===== config.mk =====
export PLATFORM = ihp-sg13g2
export DESIGN_NAME = gray_counter
export DESIGN_NICKNAME = d
export VERILOG_FILES = /design/src/rtl/gray_counter.sv
export SDC_FILE = /design/constraint.sdc
export NUM_CORES = 1
export LEC_CHECK = 0
export BUFFER_PORTS_ARGS = -buffer_cell sg13g2_buf_1
export CAP_MARGIN = 20
export CORE_MARGIN = 17
export CORE_UTILIZATION = 50
export CTS_CLUSTER_DIAMETER = 200
export CTS_CLUSTER_SIZE = 6
export DETAILED_ROUTE_END_ITERATION = 8
export GPL_ROUTABILITY_DRIVEN = 0
export PLACE_DENSITY = 0.78
export SETUP_SLACK_MARGIN = 0.15
export SLEW_MARGIN = 20
export SYNTH_ARGS = -nofsm -noshare
export SYNTH_HDL_FRONTEND = slang
export SYNTH_SLANG_ARGS = --single-unit

===== constraint.sdc =====
create_clock -name clk_i -period 3.28 [get_ports clk_i]
set_clock_uncertainty 0.15 [all_clocks]
set_input_delay 0.492 -clock clk_i [delete_from_list [all_inputs] [get_ports clk_i]]
set_output_delay 0.492 -clock clk_i [all_outputs]
set_load 0.01 [all_outputs]

===== src/rtl/gray_counter.sv =====
// rtl/gray_counter.sv - registered Gray-code up/down counter with load, wrap/saturate and boundary flags
// Optional binary mirror output bin_o is enabled by defining GRAY_COUNTER_BIN_OUT_EN.
module gray_counter #(
    parameter int WIDTH = 16,
    parameter bit WRAP  = 1'b1
) (
    input  logic             clk_i,
    input  logic             rst_ni,
    input  logic             en_i,
    input  logic             dn_i,
    input  logic             load_i,
    input  logic [WIDTH-1:0] load_val_i,
    output logic [WIDTH-1:0] count_o,
    output logic             wrap_o,
`ifdef GRAY_COUNTER_BIN_OUT_EN
    output logic [WIDTH-1:0] bin_o,
`endif
    output logic             sat_o
);

    localparam logic [WIDTH-1:0] MSB_ONEHOT = {1'b1, {(WIDTH-1){1'b0}}};
    localparam logic [WIDTH-1:0] LSB_ONEHOT = WIDTH'(1);

    logic [WIDTH-1:0] r_count;
    logic             r_wrap;
    logic             r_sat;

    logic             w_parity;
    logic [WIDTH-1:0] w_low;
    logic [WIDTH-1:0] w_shift;
    logic [WIDTH-1:0] w_hi_flip;
    logic [WIDTH-1:0] w_flip;
    logic             w_at_bound;
    logic [WIDTH-1:0] w_count_nxt;
    logic             w_wrap_nxt;
    logic             w_sat_nxt;

    // Parity decides between flipping bit 0 and the bit left of the lowest set bit;
    // when no such bit exists (max going up, zero going down) the MSB flips, which is the wrap.
    always_comb begin
        w_parity   = ^r_count;
        w_low      = r_count & (~r_count + LSB_ONEHOT);
        w_shift    = w_low << 1;
        w_hi_flip  = (w_shift == '0) ? MSB_ONEHOT : w_shift;
        w_flip     = (w_parity == dn_i) ? LSB_ONEHOT : w_hi_flip;
        w_at_bound = dn_i ? (r_count == '0) : (r_count == MSB_ONEHOT);
    end

    always_comb begin
        w_count_nxt = r_count;
        w_wrap_nxt  = 1'b0;
        w_sat_nxt   = 1'b0;
        if (load_i) begin
            w_count_nxt = load_val_i;
        end else if (en_i) begin
            if (!w_at_bound) begin
                w_count_nxt = r_count ^ w_flip;
            end else if (WRAP) begin
                w_count_nxt = r_count ^ w_flip;
                w_wrap_nxt  = 1'b1;
            end else begin
                w_sat_nxt   = 1'b1;
            end
        end
    end

    always_ff @(posedge clk_i) begin
        if (!rst_ni) begin
            r_count <= '0;
            r_wrap  <= 1'b0;
            r_sat   <= 1'b0;
        end else begin
            r_count <= w_count_nxt;
            r_wrap  <= w_wrap_nxt;
            r_sat   <= w_sat_nxt;
        end
    end

    assign count_o = r_count;
    assign wrap_o  = r_wrap;
    assign sat_o   = r_sat;

`ifdef GRAY_COUNTER_BIN_OUT_EN
    function automatic logic [WIDTH-1:0] gray2bin(input logic [WIDTH-1:0] g);
        logic [WIDTH-1:0] b;
        b[WIDTH-1] = g[WIDTH-1];
        for (int i = WIDTH - 2; i >= 0; i--) begin
            b[i] = b[i+1] ^ g[i];
        end
        return b;
    endfunction

    logic [WIDTH-1:0] r_bin;

    // Registered from the next-state so it never lags count_o.
    always_ff @(posedge clk_i) begin
        if (!rst_ni) begin
            r_bin <= '0;
        end else begin
            r_bin <= gray2bin(w_count_nxt);
        end
    end

    assign bin_o = r_bin;
`endif

endmodule


==> results.txt, run 1 <==
site row count = 16
WHS Path Cells = 2
CORE AREA = 3860 um2
Setup Total Neg Slack = 0 ns
Max-Cap Viols = 0
ys flop type = dfrbpq_1
drt drc = 0
max_slew headroom = 0.913
io pins = 39
area growth from synthesis to layout = 19.6%
post-layout util = 0.645
fin crit period = 1.78 ns
CTS Buf Count = 5
Tightest Pin Transition = 0.218 ns
Initial Util = 0.539
hold_buf cts = 0
main combinational cell family by area after synthesis = XOR/XNOR gates
Seq cells post-synth = 17
Peak VDD IR = 2770 uV
critical path class = in -> reg
CP arrival = 1.69 ns
Die W = 98.5 um
mux share of post-synthesis cell area = 0
Compound-Gate Fraction of Synth Area = 0.152
ranking of synthesized cells by area = dfrbpq_1, xnor2_1, xor2_1, a21oi_1, o21ai_1
Routed WL = 4050 um
# placed instances = 187
drt wl/cell = 20.8 um
Hold Fails Final Rpt = 0
ratio of cells with drive above 1 in the final layout = 0.0410
Worst R2R Setup Slack = 1.60 ns
gr ovfl total = 0
cells after synthesis = 133
largest net degree at the start of global routing = 9
H-tree depth = 2
Die H = 98.5 um
Worst Reg2Reg Path Length in Cells = 8
RSZ-0062 raised after global routing = false
antenna violations before repair = 0
# resized after CTS = 0
cell area after layout = 2490 um2
HP Class = reg -> reg
number of global-route vias before repair = 1100
global-route wire length before repair = 6750 um
DP HPWL = 3240 um
pins over their fanout limit = 0
n_diodes = 0
Distinct cells, synth = 27
Clock Latency Late Sink = 0.20 ns
first-iteration detailed-routing DRC count = 62
status = completed
Max FO, Critical Path = 8
Routed Antenna Nets = 0
Final Slew Violations = 0
Die Area = 9710 um2
period utilization = 0.543
CTS tree = done
clock buffer depth = 2
Post-Syn Area = 2080 um2
simple-gate share of the synthesized area = 0.182
Critical Path Source Type = primary input
Synth Warn # = 1
Non-Filler Instances = 195
clock sink count = 17
Fill cells = 198
PD cells = 219 nW/um2
drt first pass iters = 3
fraction of synthesized cell area taken by the top area cell type = 0.400
Crit. End Element = register
Clock Tree Root = buf_2
Synth area leader = dfrbpq_1
vias per cell = 5.35
Tot GR Track Use = 0.0650
XOR/XNOR Fraction of Synth Area = 0.195
Nets = 215
final count of negative-setup-slack endpoints = 0
Post-CTS Setup Repair Bufs = 0
hold_ws = 0.255 ns
total vias in the final route = 1044
IO buf count = 37
# Taps = 0
CP Data Required Time = 3.19 ns
Synth top cells by count = a21oi_1, dfrbpq_1, o21ai_1
clock slew at reported path FFs = 0.05 ns
post-synthesis sequential area ratio = 0.400
placed cell area = 2430 um2
P_leak = 97.1 nW
FMAX = 562 MHz
Avg Cell Area, Syn = 15.7 um2
==> sequential cells by signal (all words and copies together) (netlist names) <==
name     flops
count_o     16
wrap_o       1
==> critical path, stage by stage <==
cell     delay, ns
buf_1         0.06
xor2_1        0.15
xnor2_1       0.13
xnor2_1       0.12
xnor2_1       0.16
buf_1         0.21
nand4_1       0.16
xnor2_1       0.12
a21oi_1       0.08
==> worst paths after layout <==
| kind | from | end |
|---|---|---|
| setup / recovery | dn_i | count_o[6] |
| hold / removal | count_o[15] | count_o[15] |
| setup reg to reg | count_o[2] | count_o[6] |
| hold reg to reg | count_o[15] | count_o[15] |
==> cells in the final DEF, fill, tap and decap left out <==
cell type  Yosys  layout
buf_2          0       5
a21oi_1       17      17
xnor2_1       14      14
dfrbpq_1      17      17
nand3_1        5       5
nor2b_1        4       4
tiehi          1      17
nor2_1         4       4
nor2b_2        1       1
nand4_1       10      10
o21ai_1       15      15
nor3_1         4       4
or3_2          1       1
and4_1         1       1
and2_1         1       1
xor2_1        14      14
nor3_2         1       1
buf_1          2      45
a21o_1         2       2
nand2b_1       1       1
or4_1          1       1
tielo          1       1
inv_1          7      10
nor4_1         1       1
nand2_1        3       3
==> layer usage <==
layer | track usage | wire (um) | vias up
Metal1 | - | - | 575
Metal2 | 0.172 | 2300 | 458
Metal3 | 0.0970 | 1680 | 11
Metal4 | 0 | 70 | 0
Metal5 | 0 | 0 | -
==> power breakdown <==
| part | internal, mW | switching (mW) | total, mW |
|---|---|---|---|
| logic | 0.0585 | 0.0923 | 0.151 |
| registers | 0.297 | 0.0150 | 0.312 |
| clock network | 0.0330 | 0.0487 | 0.0817 |
==> stage by stage <==
stage | total power [mW] | setup slack (ns)
floorplan | 0.445 | 1.46
global placement | 0.456 | 1.38
detailed placement | 0.466 | 1.31
CTS | 0.547 | 1.51
global route | 0.578 | 1.34
finish | 0.545 | 1.50
==> logic make-up (layout without fill, tap and decap cells) <==
logic type / after synthesis / after routing
flip-flops: 17 / 17
XOR/XNOR: 28 / 28
buffers and inverters: 14 / 60
AND/OR/NAND/NOR: 38 / 38
other: 2 / 18
AO/OA/AOI/OAI: 34 / 34
==> layout make-up <==
type | instances | area (um2) | area share
clock buffers | 5 | 45.4 | 0.0182
clock inverters | 3 | 16.3 | 0.00655
inverters | 7 | 38.1 | 0.0153
multi-input cells | 100 | 1100 | 0.442
flip-flops and latches | 17 | 833 | 0.334
tie cells | 18 | 131 | 0.0524
repair buffers | 45 | 327 | 0.131
No activity file was read; power rests on OpenSTA's default activity.
==> run 2, diff against run 1 <==
==> constraint.sdc (replaced) <==
create_clock -name clk_i -period 1.7 [get_ports clk_i]
set_clock_uncertainty 0.15 [all_clocks]
set_input_delay 0.255 -clock clk_i [delete_from_list [all_inputs] [get_ports clk_i]]
set_output_delay 0.255 -clock clk_i [all_outputs]
set_load 0.01 [all_outputs]
==> run 2 against run 1 <==
Against the previous run:
- sequential share of layout area shrank 2.1 points
- via count grew 6.6%
- final area is 9.2% higher
- global-route usage down 0.11 points
- sequential power increased by 94%
- hold slack lost 0.17 ns
- final cell count increased by 12%
- clock power rose by 88%
- sequential cell count unchanged
- largest power group unchanged
==> results.txt, run 2 (synthesized netlist as in run 1, its figures left out) <==
largest net degree at the start of global routing = 9 (unchanged)
Final Slew Violations = 0 (unchanged)
fin crit period = 1.49 ns
Comb power frac = 0.313 (+0.036)
Peak VDD IR = 4270 uV (+54%)
vias per cell = 5.11 (-4.6%)
drt drc = 0 (unchanged)
number of global-route vias before repair = 1079 (-1.9%)
CP Cell Sequence = xnor2_1, xnor2_1, xnor2_1, xnor2_1, buf_2, nand4_1, xor2_1, a21oi_1
most used cell, CP = xnor2_1
Max stage delay cell, worst path = dfrbpq_1
FMAX = 670 MHz
Tot GR Track Use = 0.0639 (-0.00111)
Max FO, Critical Path = 8 (unchanged)
Net Sw Power = 0.305 mW (+96%)
commonest non-fill, non-tap cell in the layout = buf_1
CP arrival = 1.40 ns (-0.29 ns)
H-tree depth = 2 (unchanged)
clock buffer depth = 2 (unchanged)
n_diodes = 0 (unchanged)
gr ovfl total = 0 (unchanged)
global-route wire length before repair = 6640 um (-1.6%)
CTS tree = done
ratio of cells with drive above 1 in the final layout = 0.124 (+0.0828)
CP Data Required Time = 1.61 ns (-1.58 ns)
clock sink count = 17 (unchanged)
first-iteration detailed-routing DRC count = 66 (+6.5%)
Clock Latency Late Sink = 0.19 ns (about the same)
Clock Power Share = 0.140 (-0.010)
Metal3 routed WL = 1750 um (+4.2%)
sw frac = 0.277 (-0.00953)
period utilization = 0.878
Tot Pwr = 1.10 mW (+100%)
sequential power share = 0.548 (-0.025)
Critical Path Source Type = register
internal power = 0.797 mW (+100%)
final count of negative-setup-slack endpoints = 0 (unchanged)
drt first pass iters = 4 (+1)
HP Class = in -> reg
Metal2 wire length = 2360 um (+2.3%)
CTS Buf Count = 5 (unchanged)
multi-input logic area = 1120 um2 (+1.5%)
DP HPWL = 3280 um (+1.1%)
most frequent cells in the layout = buf_1, tiehi, a21oi_1, o21ai_1
Die Area = 9710 um2 (unchanged)
hold_buf cts = 0 (unchanged)
Die W = 98.5 um (unchanged)
FF+latch area = 853 um2 (+2.4%)
Metal4 WL post-DR = 205 um (+190%)
Setup Total Neg Slack = 0 ns (unchanged)
CP peak stage delay = 0.23 ns (+0.02 ns)
Largest register FFs = 16 (unchanged)
IO buf count = 37 (unchanged)
Routed Antenna Nets = 0 (unchanged)
Crit. End Element = register
post-layout util = 0.704 (+0.0592)
Die H = 98.5 um (unchanged)
critical path class = reg -> reg
Clock Tree Root = buf_2
# Taps = 0 (unchanged)
antenna violations before repair = 0 (unchanged)
site row count = 16 (unchanged)
io pins = 39 (unchanged)
Nets = 238 (+11%)
max_slew headroom = 0.929 (+0.0161)
clock slew at reported path FFs = 0.06 ns (about the same)
Fill cells = 201 (+1.5%)
area growth from synthesis to layout = 30.6%
Hold Fails Final Rpt = 0 (unchanged)
Tightest Pin Transition = 0.178 ns (-0.0404 ns)
drt wl/cell = 19.8 um (-4.8%)
PD cells = 405 nW/um2 (+85%)
Routed WL = 4310 um (+6.4%)
status = completed
RSZ-0062 raised after global routing = true
Initial Util = 0.539 (unchanged)
Max-Cap Viols = 0 (unchanged)
total vias in the final route = 1113 (+6.6%)
P_leak = 81.9 nW (-16%)
pins over their fanout limit = 0 (unchanged)
CORE AREA = 3860 um2 (unchanged)
run 2: cell count changes in the layout (fill, tap and decap cells not counted):
cell      change
dfrbpq_2     +11
buf_1        +17
a21oi_1       -1
a21oi_2       +1
dfrbpq_1     -11
buf_2         +5
nor4_1        -1
nor4_2        +1
buf_8         +1
run 2: timing repair:
| item | in CTS | in global routing |
|---|---|---|
| pin swaps | 1 | 18 |
| setup buffers | 3 | 18 |
| endpoints found under the hold margin | 0 | 0 |
| resized for setup | 3 | 9 |
| setup endpoints to repair | 16 | 16 |
run 2: layout make-up:
class / count / share of cell area
repair buffers: 68 / 0.191
clock buffers: 5 / 0.0167
tie cells: 18 / 0.0480
inverters: 7 / 0.0140
multi-input cells: 100 / 0.411
flip-flops and latches: 17 / 0.314
clock inverters: 3 / 0.00600
run 2: worst max-delay path: cells and delay by family (launching register included):
family	cells	cell delay, ns
xor+xnor	5	0.61
flops	1	0.23
buf+inv	1	0.14
simple gates	1	0.14
compound gates	1	0.10
run 2: final timing paths:
check | startpoint | end | depth (start not counted) | slack, ns
worst min-delay path | load_val_i[2] | count_o[2] | 3 | 0.08
worst max register to register | count_o[11] | count_o[9] | 8 | 0.21
worst max-delay path | count_o[11] | count_o[9] | 8 | 0.21
worst min register to register | count_o[14] | wrap_o | 2 | 0.23
run 2: through the flow:
step,setup WS (ns),hold slack (ns),cells,cell area (um2)
3_5_place_dp,0.0690,0.243,189,2470
2_1_floorplan,0.150,0.192,149,2210
4_1_cts,0.166,0.0672,200,2560
5_1_grt,0.0929,0.0513,218,2720
3_3_place_gp,0.103,0.221,189,2470
6_report,0.207,0.0807,218,2720
run 2: power groups by stage:
stage	clock [mW]	sequential (mW)	combinational, mW
after detailed placement	0	0.613	0.301
after global routing	0.183	0.605	0.383
final	0.154	0.604	0.344
after global placement	0	0.610	0.288
after CTS	0.160	0.604	0.316
after floorplan	0	0.613	0.248
run 2: metal layers:
layer | global-route usage | part of all wire | up-vias
Metal1 | - | - | 625
Metal2 | 0.162 | 0.55 | 455
Metal3 | 0.101 | 0.41 | 33
Metal4 | 0 | 0.048 | 0
Metal5 | 0 | 0 | -
